**src/rtl/fft_pkg.sv**
```systemverilog
// Shared helpers for the generic FFT stage: address rotation, twiddle
// indexing and Q-format twiddle word generation.
package fft_pkg;

  function automatic int unsigned clog2(input int unsigned v);
    int unsigned r;
    r = 0;
    while ((32'd1 << r) < v) r++;
    return r;
  endfunction

  // Left-rotate the low w bits of v by r positions.
  function automatic int unsigned rotl(input int unsigned v, input int unsigned r,
                                       input int unsigned w);
    if (r == 0) return v;
    return ((v << r) | (v >> (w - r))) & ((32'd1 << w) - 1);
  endfunction

  function automatic int unsigned tw_idx(input int unsigned rp, input int unsigned stage,
                                         input int unsigned n);
    return (rp << stage) & (n / 2 - 1);
  endfunction

  // W_N^k as cos (imag=0) or -sin (imag=1), rounded and saturated to Q(q).
  function automatic int coef_q(input int unsigned k, input int unsigned n,
                                input int unsigned q, input bit imag);
    real x, term, sum, v;
    int  r, lim;
    x = 6.283185307179586 * real'(k) / real'(n);
    if (imag) begin
      term = x;
      sum  = x;
      for (int unsigned i = 1; i < 24; i++) begin
        term = -term * x * x / real'((2 * i) * (2 * i + 1));
        sum  = sum + term;
      end
      sum = -sum;
    end else begin
      term = 1.0;
      sum  = 1.0;
      for (int unsigned i = 1; i < 24; i++) begin
        term = -term * x * x / real'((2 * i - 1) * (2 * i));
        sum  = sum + term;
      end
    end
    lim = 1 << q;
    v   = sum * real'(lim);
    r   = $rtoi((v >= 0.0) ? v + 0.5 : v - 0.5);
    if (r > lim - 1) r = lim - 1;
    if (r < -lim) r = -lim;
    return r;
  endfunction

endpackage

```
**src/rtl/fft_stage_reorder_rom.sv**
```systemverilog
// Twiddle coefficient ROM, N/2 words of W_N^k, registered read with enable.
module fft_twiddle_rom
  import fft_pkg::*;
#(
  parameter int    N              = 8,
  parameter int    Q_COEF         = 15,
  parameter string COEF_REAL_FILE = "real.mem",
  parameter string COEF_IMAG_FILE = "imag.mem"
) (
  input  logic                     clk,
  input  logic                     reset,
  input  logic                     en,
  input  logic [clog2(N)-2:0]      addr,
  output logic signed [Q_COEF:0]   coef_real,
  output logic signed [Q_COEF:0]   coef_imag
);

  logic signed [Q_COEF:0] tab_re [N/2];
  logic signed [Q_COEF:0] tab_im [N/2];

  // Table contents are derived from W_N^k directly; the file names only have
  // to be present so existing overrides still elaborate.
  if (COEF_REAL_FILE == "" || COEF_IMAG_FILE == "") begin : g_bad_files
    $error("fft_twiddle_rom: coefficient file parameters must be non-empty");
  end

  for (genvar k = 0; k < N / 2; k++) begin : g_tab
    assign tab_re[k] = (Q_COEF+1)'(coef_q(k, N, Q_COEF, 1'b0));
    assign tab_im[k] = (Q_COEF+1)'(coef_q(k, N, Q_COEF, 1'b1));
  end

  always_ff @(posedge clk or posedge reset) begin
    if (reset) begin
      coef_real <= '0;
      coef_imag <= '0;
    end else if (en) begin
      coef_real <= tab_re[addr];
      coef_imag <= tab_im[addr];
    end
  end

endmodule

```
**src/rtl/fft_stage_reorder.sv**
```systemverilog
// Generic FFT stage front-end: ping-pong reorder buffer feeding butterfly
// operand pairs plus the matching twiddle coefficient.
module fft_stage_reorder
  import fft_pkg::*;
#(
  parameter int    N              = 8,
  parameter int    ROT            = 1,
  parameter int    STAGE          = 0,
  parameter int    Q_DATA         = 15,
  parameter int    Q_COEF         = 15,
  parameter string COEF_REAL_FILE = "real.mem",
  parameter string COEF_IMAG_FILE = "imag.mem"
) (
  input  logic                   clk,
  input  logic                   reset,
  input  logic                   in_valid,
  output logic                   in_ready,
  input  logic                   in_last,
  input  logic signed [Q_DATA:0] in_real_0,
  input  logic signed [Q_DATA:0] in_imag_0,
  input  logic signed [Q_DATA:0] in_real_1,
  input  logic signed [Q_DATA:0] in_imag_1,
  output logic                   out_valid,
  input  logic                   out_ready,
  output logic                   out_last,
  output logic signed [Q_DATA:0] out_real_0,
  output logic signed [Q_DATA:0] out_imag_0,
  output logic signed [Q_DATA:0] out_real_1,
  output logic signed [Q_DATA:0] out_imag_1,
  output logic signed [Q_COEF:0] coeff_out_real,
  output logic signed [Q_COEF:0] coeff_out_imag,
  output logic                   err_sync
);

  localparam int AW = clog2(N);
  localparam int PW = AW - 1;
  localparam int DW = Q_DATA + 1;

  logic [1:0]      full, full_nxt;
  logic            wb, rb;
  logic [PW-1:0]   wp, rp;
  logic [2*DW-1:0] mem [2*N];
  logic            accept, wr_last, load, rd_last;
  logic [AW-1:0]   wa0, wa1;
  logic [2*DW-1:0] rd0, rd1;

  assign in_ready = !reset && !full[wb];
  assign accept   = in_valid && in_ready;
  assign wr_last  = (wp == PW'(N/2 - 1));
  assign wa0      = AW'(rotl(32'({wp, 1'b0}), ROT, AW));
  assign wa1      = AW'(rotl(32'({wp, 1'b1}), ROT, AW));

  always_ff @(posedge clk) begin
    if (accept) begin
      mem[{wb, wa0}] <= {in_real_0, in_imag_0};
      mem[{wb, wa1}] <= {in_real_1, in_imag_1};
    end
  end

  // A read only targets a full bank, never the bank being written.
  assign rd0     = mem[{rb, rp, 1'b0}];
  assign rd1     = mem[{rb, rp, 1'b1}];
  assign load    = full[rb] && (!out_valid || out_ready);
  assign rd_last = (rp == PW'(N/2 - 1));

  always_comb begin
    full_nxt = full;
    if (accept && wr_last) full_nxt[wb] = 1'b1;
    if (load && rd_last)   full_nxt[rb] = 1'b0;
  end

  always_ff @(posedge clk or posedge reset) begin
    if (reset) begin
      full     <= '0;
      wb       <= 1'b0;
      rb       <= 1'b0;
      wp       <= '0;
      rp       <= '0;
      err_sync <= 1'b0;
    end else begin
      full <= full_nxt;
      if (accept) begin
        wp <= wr_last ? '0 : wp + 1'b1;
        if (wr_last) wb <= ~wb;
        if (in_last != wr_last) err_sync <= 1'b1;
      end
      if (load) begin
        rp <= rd_last ? '0 : rp + 1'b1;
        if (rd_last) rb <= ~rb;
      end
    end
  end

  always_ff @(posedge clk or posedge reset) begin
    if (reset) begin
      out_valid  <= 1'b0;
      out_last   <= 1'b0;
      out_real_0 <= '0;
      out_imag_0 <= '0;
      out_real_1 <= '0;
      out_imag_1 <= '0;
    end else if (load) begin
      out_valid  <= 1'b1;
      out_last   <= rd_last;
      out_real_0 <= rd0[2*DW-1:DW];
      out_imag_0 <= rd0[DW-1:0];
      out_real_1 <= rd1[2*DW-1:DW];
      out_imag_1 <= rd1[DW-1:0];
    end else if (out_ready) begin
      out_valid <= 1'b0;
    end
  end

  fft_twiddle_rom #(
    .N              (N),
    .Q_COEF         (Q_COEF),
    .COEF_REAL_FILE (COEF_REAL_FILE),
    .COEF_IMAG_FILE (COEF_IMAG_FILE)
  ) u_rom (
    .clk       (clk),
    .reset     (reset),
    .en        (load),
    .addr      ((AW-1)'(tw_idx(32'(rp), STAGE, N))),
    .coef_real (coeff_out_real),
    .coef_imag (coeff_out_imag)
  );

endmodule
```
**config.mk**
```make
export PLATFORM = asap7
export DESIGN_NAME = fft_stage_reorder
export DESIGN_NICKNAME = d
export VERILOG_FILES = /design/src/rtl/fft_pkg.sv /design/src/rtl/fft_stage_reorder_rom.sv /design/src/rtl/fft_stage_reorder.sv
export SDC_FILE = /design/constraint.sdc
export NUM_CORES = 1
export LEC_CHECK = 0
export BUFFER_PORTS_ARGS = -buffer_cell BUFx2_ASAP7_75t_R
export CAP_MARGIN = 0
export CORE_MARGIN = 1.2
export CORE_UTILIZATION = 35
export CORNER = BC
export CTS_CLUSTER_SIZE = 40
export DETAILED_ROUTE_END_ITERATION = 8
export PLACE_DENSITY = 0.63
export SYNTH_ARGS = -nofsm -noshare
export SYNTH_HDL_FRONTEND = slang
export SYNTH_HIERARCHICAL = 1
export SYNTH_MINIMUM_KEEP_SIZE = 0
export SYNTH_SLANG_ARGS = --single-unit
```
**constraint.sdc**
```tcl
# times in ps, capacitances in fF
create_clock -name clk -period 279 [get_ports clk]
set_clock_uncertainty 5 [all_clocks]
set_input_delay 27.9 -clock clk [delete_from_list [all_inputs] [get_ports clk]]
set_output_delay 27.9 -clock clk [all_outputs]
set_load 1 [all_outputs]
```
# [Word level (Yosys, flattened, before mapping)]
# Memories as Yosys holds them, arrays and structs flattened. A register that Yosys moved wholly into a read port is not among the register bits.
# Index checks and enable logic that the tools add are counted.
[word_totals] reg_bits=43 latchBits=0 ram_bits=512 rom_bits=0 output_inout_bits=100 word_cells=66 mem_count=1
[classes] addsub=2 mul=0 n_div=0 order_cmp=5 eq_ne=3 shifts=0 mux=22 bitwise_logic=8 reduce_logical=15
[mem_list] memory="mem" depth=16 word_bits=32 read_ports=2 rd_clocked_by_memory_dff=2 write_ports=2 line_no="fft_stage_reorder.sv:42" rtl="logic [2*DW-1:0] mem [2*N];"
[op_table] op="$bmux W16 S2" count=2
[op_table] op="$mux W16" count=4
[op_table] op="$mux W1" count=10
[op_table] op="$mux W2" count=4
[op_table] op="$logic_and A1 B1 Y1" count=7
[op_table] op="$or A3 B1 Y3" count=2
[op_table] op="$reduce_and A2 Y1" count=3
[op_table] op="$add A2 B1 Y2 const B" count=2
[op_table] op="$eq A2 B2 Y1 const B" count=2
[op_table] op="$lt A1 B2 Y1 const B" count=2
[op_table] op="$ge A3 B3 Y1 const B" count=1
[op_table] op="$logic_not A1 Y1" count=3
[op_table] op="$not A2 Y3" count=1
[op_table] op="$and A2 B2 Y2" count=1
[op_table] op="$demux W1 S1" count=2
[op_table] op="$ge A1 B1 Y1 const B" count=2
[op_table] op="$not A1 Y1" count=2
[op_table] op="$not A2 Y2" count=1
[op_table] op="$or A2 B2 Y2" count=1
[op_table] op="$reduce_bool A2 Y1" count=1
[op_table] op="$logic_or A1 B1 Y1" count=1
[op_table] op="$ne A1 B1 Y1" count=1

# [Depth between registers and ports, before layout]
# Gate-level depths: netlist of the first run.
[logic_depth] depth_word=9 depth_mapped=8

# [Hierarchy]
# Netlist of the first run, hierarchy kept.
[modules_own_cells] mod="fft_stage_reorder" instances=1 cells_per_inst=2849 area_per_inst_um2=383.221 seq_area_each_um2=177.730
[modules_own_cells] mod="fft_twiddle_rom" instances=1 cells_per_inst=59 area_per_inst_um2=6.576 seq_area_each_um2=2.654

# [Least setup slack after synthesis of the first run]
# Ideal clock, no wire load.
[synth_path] path_type="input to register" startpoint="in reset" endpoint="mem mem[11][0] (netlist bit)" arrival_ps=202.0 required_time_ps=258.8 slack_ps=56.8 stages=6 path_cell_list="INVx3 AND4x2 BUFx3 BUFx3 AND3x1 AO21x1"
[synth_lines] element="start: declaration" line_no="fft_stage_reorder.sv:15" rtl="input logic reset,"
[synth_lines] element="end: declaration" line_no="fft_stage_reorder.sv:42"

==> results of run 1 <==
## cell type report
cell class	count	share of cell area [%]
sequential	594	40.74
multi-input combinational	1846	40.36
timing repair buffer	588	10.78
clock buffer	46	2.776
inverter	215	2.157
tap	308	2.028
tie	88	0.8693
clock inverter	12	0.2898
## stage by stage
step / power [µW] / std cells / worst slack (ps)
after CTS: 17360 / 3697 / 20.89
after detailed placement: 14670 / 3304 / 37.47
after floorplan: 13710 / 2993 / 56.83
after global placement: 14640 / 3304 / 42.97
final: 17320 / 3697 / -0.3952
after global routing: 17870 / 3697 / 13.14
## layer usage
layer	share of wire (%)	GRT usage [%]	up-vias
M1	-	-	10427
M3	49	16.36	1089
M2	42	19.02	14802
M6	0	0	0
M7	0	0	-
M4	6.9	1.250	146
M5	2.1	1.203	2
## where the power goes
part | switching, µW | internal [µW]
registers | 1280 | 6100
clock network | 1180 | 1280
logic | 3540 | 3940
total | 6000 | 11300
## registers in the layout, summed over array words and instances, names as in the netlist, 5 cells and up
register         cells
out_real_0          16
out_real_1          16
u_rom/coef_real      5
mem                512
out_imag_1          16
out_imag_0          16
## worst reg2reg max path: stages, from the launching register on
cell and delay [ps]:
DFFASRHQNx1 57, BUFx6f 27, BUFx24 25, NAND2x1 103, AO33x2 27, OA31x2 20
## timing repair
item	CTS	global route
hold buffers	335	0
endpoints found under the hold margin	559	0
setup buffers	0	0
endpoints found under the setup margin	0	0
## placed cells by master (no fill, tap or decap), drive strengths merged, types with 3 or more instances in the layout
master | synthesis | routed
AO21 | 580 | 580
TIELO | 1 | 6
AO33 | 96 | 96
INV | 215 | 226
AND2 | 9 | 9
DFFHQN | 512 | 512
TIEHI | 2 | 82
OA21 | 3 | 3
DFFASRHQN | 82 | 82
AND3 | 132 | 132
OA211 | 32 | 32
OAI21 | 3 | 3
AND5 | 5 | 5
NOR2 | 420 | 420
BUF | 250 | 634
OA31 | 64 | 64
XNOR2 | 8 | 8
NAND2 | 485 | 485
## cells by family (layout without fill, tap and decap cells)
logic type	after synthesis	count (layout)	share of synthesized area, %
xor+xnor	8	8	0.3292
other cells	3	88	0.03366
compound gates	783	783	21.50
buf+inv	465	861	8.120
simple gates	1055	1055	23.74
flops	594	594	46.28
## how the worst min path moves through the flow
stage,slack [ps],from,endpoint
after global placement,33,err_sync,err_sync
after global routing,4,in_last,err_sync
after detailed placement,33,err_sync,err_sync
after CTS,0.5,in_last,err_sync
final,8,in_imag_0[1],mem[1][1]
after floorplan,20,reset,u_rom/coef_imag[13]
==> results.yml, run 1 <==
floorplan:
  core_area_mm2: 0.001106
  die_area_mm2: 0.001280
  die_y_um: 35.77
  initial_core_util_pct: 35.23
  ios: 169
  fp-row-count: 123
  die_w_um: 35.77
worst_setup_path:
  worstRegToRegCells: 5
  cp_top_family: "flip-flops"
  crit_start: "rp[0]"
  rrSetupSlack_ps: -0.4
  crit_chain: "BUFx6f > BUFx24 > NAND2x1 > AO33x2 > OA31x2"
  path_buf_inv: 2
  worst-path-stages: 5
  slowest_delay_ps: 57
  crit_type: "reg -> reg"
  crit_required_ps: 338
  worstPathArrival_ps: 339
  worstSetupEndpoint: "out_real_1[7]"
  cp_max_fo: 72
  r2r-end: "out_real_1[7]"
  critical-path-slowest-cell: "DFFASRHQNx1"
  rr_startpoint: "rp[0]"
  worstSetupStartpointType: "flop"
  cp-end-kind: "flop"
synth:
  ys_ff_latch: 594
  yosysMostFrequentCell: "AO21x1"
  syn_avg_cell_area_um2: 0.1340
  synth_area_um2: 389.8
  synthArstFlopShare_pct: 13.80
  seq_area_frac_synth_pct: 46.28
  ys_types: 31
  synth_top_area_share_pct: 38.30
  ys.flop_type: "DFFHQNx1"
  yosysWarningCount: 33
  synth_area_leaders: "DFFHQNx1 38%, AO21x1 13%, NAND2x1 11%"
  synth.top_cells.by_count: "579 x AO21x1, 512 x DFFHQNx1, 485 x NAND2x1"
  syn_inst: 2908
  yosys.area.top_type: "DFFHQNx1"
flow_run:
  maxCapViolCount: 0
sta:
  slew-limit-headroom_pct: 31.96
  fmax_mhz: 3579
  whs_ps: 8.259
  post-route-period-util_pct: 100.1
  grt_setup_unrepaired: "no"
  finalHoldViolations: 0
  finalSetupTns_ps: -0.7896
  setup_viol: 2
  drv_slew: 0
  tightest_slew_ps: 217.7
  layout_min_cycle_time_ps: 279.4
  setup_slack_ps: -0.3952
pwr:
  p_per_area_mw_per_mm2: 39110
  ir_worst_vdd_uv: 11960
  p_leak_uw: 0.2576
clocking:
  post_cts_resized: 0
  cts.sinks: 594
  clockBufferDepth: 3
  clk_pin_slew_worst_paths_ps: 20
  h-tree-depth: 1
  cts_tree: "built"
  cts_buffers: 31
  insertion_delay_ps: 80
  cts-root-buf: "BUFx8"
layout:
  regArea_um2: 180.4
  area_growth_pct: 13.60
  antenna_cells: 0
  nNetsFinal: 3433
  final_area_um2: 442.8
  layout-drive-gt1-share_pct: 25.79
  multi_input_area_um2: 178.7
  fillers: 5340
  final_util_pct: 40.02
routing:
  m3_length_mm: 4.166
  firstDrtPassIters: 4
  drt-wirelength-per-cell_um: 2.318
  routed-wl-m4_um: 593
  wl_mm: 8.570
  m2_length_mm: 3.633
  via_per_inst: 7.159
  drtIter0Drc: 778
  ant_nets: 0
  drc: 0
  vias: 26466
placed_design:
  place_hpwl_mm: 5.377
  gp_congestion: 0.5355
  port_buffers: 162
  place_area_um2: 404.8
grt:
  grt_pass1_wl_mm: 13.03
  grt_pass1_vias: 23862
  grt-ovfl-total: 0
  grt_max_degree: 73
  gr-usage-all-layers_pct: 7.820
hold_path:
  hold_class: "in -> reg"
  whs_path_depth: 6
run_status:
  violations: "negative setup slack"
  status: "finished, violations left"
Note: power is estimated with default switching activity, not from simulation.
==> run 2, diff against run 1 <==
- SYNTH_HIERARCHICAL: 1 -> default
- SYNTH_MINIMUM_KEEP_SIZE: 0 -> default
==> run 2 against run 1 <==
Net effect:
- the flow now finishes without violations
- hold slack got worse by 6.7 ps
- cell count shrank 0.60%
- synthesized cell count shrank 0.21%
- setup slack gained 30 ps
- design area fell by 0.34%
- combinational power up 6.2%
- register-to-register slack improved by 30 ps
- largest cell class unchanged
==> results.yml, run 2 <==
worst_setup_path:
  cp_max_fo: 14
  crit_required_ps: 334
  cp_top_family: "flip-flops"
  slowest_delay_ps: 59
  cp-end-kind: "flop"
  worstPathArrival_ps: 303
  worstSetupStartpointType: "flop"
  crit_type: "reg -> reg"
  critical-path-slowest-cell: "DFFASRHQNx1"
  crit_chain: "AND2x2 > AO221x2 > BUFx6f > BUFx3 > NAND2x1 > OA31x2"
  path_buf_inv: 2
floorplan:
  initial_core_util_pct: 35.25
  die_w_um: 35.78
  die_area_mm2: 0.001280
  fp-row-count: 123
  ios: 169
  die_y_um: 35.78
  core_area_mm2: 0.001106
placed_design:
  dp_cells: 3311
  port_buffers: 162
  place_hpwl_mm: 5.681
  gp_congestion: 0.5404
  place_area_um2: 405.4
  pre_cts_ws_ps: 39.23
layout:
  antenna_cells: 0
  regArea_um2: 180.0
  nNetsFinal: 3412
  multi_input_area_um2: 179.6
  top_register: "mem"
  largest_register_ffs: 512
  final_common_cell: "NAND2x1"
  most-common-layout-cells: "514 x NAND2x1, 512 x DFFHQNx1, 475 x BUFx2, 452 x AO21x1, 387 x NOR2x1"
  fillers: 5311
  final_area_um2: 441.3
  layout-drive-gt1-share_pct: 27.38
  area_growth_pct: 13.13
  stdcell_count: 3675
routing:
  top_layer: "M5"
  routed-wl-m4_um: 684
  drtIter0Drc: 623
  via_per_inst: 7.263
  ant_nets: 0
  drc: 0
  m2_length_mm: 3.825
  vias: 26690
  wl_mm: 8.999
  drt-wirelength-per-cell_um: 2.449
  firstDrtPassIters: 4
  m3_length_mm: 4.310
synth:
  ys_types: 32
  yosysWarningCount: 1
  ys.flop_type: "DFFHQNx1"
  synth_area_leaders: "DFFHQNx1 38%, NAND2x1 12%, AO21x1 10%"
  synth_top_area_share_pct: 38.28
  ys_ff_latch: 593
  synthSimpleGateAreaFrac_pct: 23.87
  synth_compound_area_share_pct: 21.77
  synth.top_cells.by_count: "515 x NAND2x1, 512 x DFFHQNx1, 452 x AO21x1"
  yosysMostFrequentCell: "NAND2x1"
  synthArstFlopShare_pct: 13.66
  synth_comb_area_leader: "simple AND/OR/NAND/NOR gates"
  syn_avg_cell_area_um2: 0.1344
  syn_inst: 2902
  synth_area_um2: 390.1
  synth_fa_ha_area_share_pct: 0
  seq_area_frac_synth_pct: 46.15
  yosys.area.top_type: "DFFHQNx1"
  synth-xor-area-share_pct: 0.2878
sta:
  finalSetupTns_ps: 0
  grt_setup_unrepaired: "no"
  tightest_slew_ps: 135.9
  setup_slack_ps: 30.06
  setup_viol: 0
  slew-limit-headroom_pct: 57.52
  post-route-period-util_pct: 89.23
  drv_slew: 0
  finalHoldViolations: 0
  fmax_mhz: 4017
  layout_min_cycle_time_ps: 248.9
clocking:
  h-tree-depth: 1
  post-cts-setup-buffer-count: 0
  cts.sinks: 593
  cts_tree: "built"
  clk_pin_slew_worst_paths_ps: 20
  clockBufferDepth: 3
  cts-root-buf: "BUFx8"
  cts_buffers: 31
  insertion_delay_ps: 81
grt:
  grt_pass1_vias: 24197
  grt_pass1_wl_mm: 13.47
  grt-ovfl-total: 0
  grt_max_degree: 51
  gr-usage-all-layers_pct: 8.184
pwr:
  p_leak_uw: 0.2544
  ir_worst_vdd_uv: 12240
  p_per_area_mw_per_mm2: 40870
hold_path:
  hold_class: "in -> reg"
run_status:
  status: "finished clean"
flow_run:
  maxCapViolCount: 0
## run 2: cell count changes in the layout (fill, tap and decap cells not counted), moves of 64 or more
cell and change:
OA21x2 +128, AO21x1 -127, AND3x1 -67, OR3x1 +65, AO32x1 +64
## run 2: worst register-to-register path: stages (launching register included)
cell and delay [ps]:
DFFASRHQNx1 59, AND2x2 27, AO221x2 37, BUFx6f 23, BUFx3 37, NAND2x1 18, OA31x2 22
## run 2: path summary, 6_finish.rpt
check                                    start                   to  slack [ps]  depth (start not counted)
setup / recovery                            rb       out_imag_1[10]          30                          6
hold / removal                   in_imag_0[12]           mem[8][12]           2                          5
setup reg to reg                            rb       out_imag_1[10]          30                          6
hold reg to reg            u_rom.coef_real[15]  u_rom.coef_real[15]          34                          1
max in group asynchronous                reset        out_imag_1[7]         190                          6
min in group asynchronous                reset             err_sync          22                          6
## run 2: per-layer routing
layer  global-route usage (%)  vias to the layer above
M2                      20.60                    14933
M1                          -                    10393
M6                          0                        0
M3                      16.64                     1195
M7                          0                        -
M5                     0.9972                        0
M4                      1.427                      169
## run 2: kinds of logic (layout without fill, tap and decap cells)
kind of cell | after synthesis | count (layout)
XOR/XNOR | 7 | 7
AND/OR/NAND/NOR | 1055 | 1055
other | 2 | 87
buffers and inverters | 461 | 841
AO/OA/AOI/OAI | 784 | 784
flip-flops | 593 | 593
## run 2: power breakdown
| group | internal (µW) | switching (µW) | total, µW |
|---|---|---|---|
| clock network | 1290 | 1160 | 2450 |
| logic | 4210 | 3720 | 7930 |
| registers | 6280 | 1370 | 7650 |
| total | 11800 | 6250 | 18000 |
## run 2: timing repair
action,4_1_cts,5_1_grt
endpoints found under the hold margin,542,2
resized for setup,0,0
hold buffers,305,2
## run 2: final cells by class
type                            count  share of cell area [%]
Clock buffer                       51                   2.878
Inverter                          212                   2.118
Tie cell                           87                  0.8624
Sequential cell                   593                   40.79
Clock inverter                      6                  0.1817
Timing Repair Buffer              572                   10.42
Multi-Input combinational cell   1846                   40.71
Tap cell                          308                   2.035
## run 2: metrics by stage
step                      hold WS [ps]  utilization [%]  total power, µW
after floorplan                  26.48                -            14330
after global placement           32.32            36.64            15350
after detailed placement         32.16            36.64            15380
after CTS                      0.01710            39.87            18070
after global routing            0.2817            39.88            18620
final                            1.540            39.88            18030
==> run 3, diff against run 2 <==
- CORE_ASPECT_RATIO: default -> 1.4
==> run 3 against run 2 <==
Net effect:
- cell count rose by 2.2%
- utilization rose by 0.54 points
- non-clock buffer count rose by 26
- die area rose by 0.18%
- setup slack improved by 3.3 ps
- largest power group unchanged
- highest routed layer unchanged
==> results.yml, run 3 (synthesis results as in run 2) <==
clocking:
  clockBufferDepth: 3
  cts_tree: "built"
  cts-root-buf: "BUFx8"
  h-tree-depth: 1
  clk_pin_slew_worst_paths_ps: 18
  post-cts-setup-buffer-count: 0
  cts_hold_buf: 324
  cts.sinks: 593
  insertion_delay_ps: 80
  post_cts_resized: 0
  cts_buffers: 30
sta:
  slew-limit-headroom_pct: 59.91
  grt_setup_unrepaired: "no"
  post-route-period-util_pct: 88.04
  finalSetupTns_ps: 0
  fmax_mhz: 4071
  layout_min_cycle_time_ps: 245.6
  setup_viol: 0
  drv_slew: 0
  finalHoldViolations: 0
  tightest_slew_ps: 128.3
floorplan:
  die_y_um: 41.90
  fp-row-count: 145
  die_area_mm2: 0.001283
  ios: 169
  core_area_mm2: 0.001101
  initial_core_util_pct: 35.41
  die_w_um: 30.61
layout:
  regArea_um2: 180.0
  area_growth_pct: 14.14
  fillers: 5344
  antenna_cells: 0
  final_common_cell: "NAND2x1"
  top_register: "mem"
  largest_register_ffs: 512
  final_util_pct: 40.42
  most-common-layout-cells: "514 x NAND2x1, 512 x DFFHQNx1, 492 x BUFx2, 452 x AO21x1, 387 x NOR2x1"
  layout-drive-gt1-share_pct: 27.92
  nNetsFinal: 3437
  multi_input_area_um2: 179.6
grt:
  gr-usage-all-layers_pct: 8.194
  grt_pass1_vias: 24433
  grt_max_degree: 65
  grt_pass1_wl_mm: 13.56
  grt-ovfl-total: 0
worst_setup_path:
  worstPathArrival_ps: 213
  worstSetupStartpointType: "flop"
  cp_top_family: "flip-flops"
  rrSetupSlack_ps: 34
  path_buf_inv: 2
  cp_max_fo: 5
  crit_chain: "INVx1 > AOI21x1 > NOR2x1 > BUFx2"
  slowest_delay_ps: 54
  critical-path-slowest-cell: "DFFASRHQNx1"
  cp-end-kind: "primary output"
  crit_type: "reg -> out"
  crit_required_ps: 246
pwr:
  p_per_area_mw_per_mm2: 40610
  p_leak_uw: 0.2560
  ir_worst_vdd_uv: 12520
flow_run:
  maxCapViolCount: 0
routing:
  wl_mm: 8.978
  drtIter0Drc: 505
  via_per_inst: 7.099
  vias: 26655
  drt-wirelength-per-cell_um: 2.391
  firstDrtPassIters: 4
  ant_nets: 0
  drc: 0
placed_design:
  place_hpwl_mm: 5.756
  gp_congestion: 0.5457
  port_buffers: 162
hold_path:
  hold_class: "in -> reg"
run_status:
  status: "finished clean"
-- run 3: through the flow --
| stage | worst slack (ps) | hold WS [ps] | cells | cell area [µm²] | power (µW) |
|---|---|---|---|---|---|
| 2_1_floorplan | 24.82 | 26.48 | 2987 | 393.8 | 14330 |
| 3_3_place_gp | 53.24 | 32.36 | 3372 | 407.8 | 15430 |
| 3_5_place_dp | 51.05 | 32.98 | 3372 | 407.8 | 15460 |
| 4_1_cts | 28.16 | 0.03923 | 3752 | 445.0 | 18140 |
| 5_1_grt | 22.10 | 1.229 | 3755 | 445.2 | 18680 |
| 6_report | 33.36 | 3.824 | 3755 | 445.2 | 18080 |
-- run 3: path summary, 6_finish.rpt --
kind / endpoint / startpoint / cells past startpoint
worst min register to register: u_rom.coef_real[15] / u_rom.coef_real[15] / 1
max in group asynchronous: out_real_1[15] / reset / 6
worst max register to register: mem[7][8] / wp[1] / 6
min in group asynchronous: out_real_0[3] / reset / 6
worst max-delay path: in_ready / wb / 4
worst min-delay path: mem[10][7] / in_imag_1[7] / 5
-- run 3: worst min-delay path, stage by stage --
cell,delay (ps)
BUFx2,11
BUFx2,12
BUFx2,12
BUFx2,18
AO21x1,18
-- run 3: report_power, final --
| group | total, µW | leakage (µW) | switching, µW | internal [µW] |
|---|---|---|---|---|
| Clock | 2430 | 0.0129 | 1180 | 1250 |
| Combinational | 8010 | 0.155 | 3740 | 4260 |
| Sequential | 7640 | 0.0876 | 1360 | 6270 |
-- run 3: area by class of cell --
| cell class | instances | area share [%] |
|---|---|---|
| well taps | 363 | 2.377 |
| inverters | 212 | 2.099 |
| multi-input cells | 1846 | 40.35 |
| clock buffers | 42 | 2.669 |
| flip-flops and latches | 593 | 40.43 |
| tie cells | 87 | 0.8547 |
| repair buffers | 598 | 10.84 |
| clock inverters | 14 | 0.3799 |
-- run 3: metal layers --
| layer | wire length [µm] | vias up | GRT usage, % |
|---|---|---|---|
| M1 | - | 10443 | - |
| M2 | 3606 | 14958 | 19.09 |
| M3 | 4677 | 1107 | 18.21 |
| M4 | 531 | 147 | 0.9207 |
| M5 | 163 | 0 | 1.167 |
| M6 | 0 | 0 | 0 |
| M7 | 0 | - | 0 |
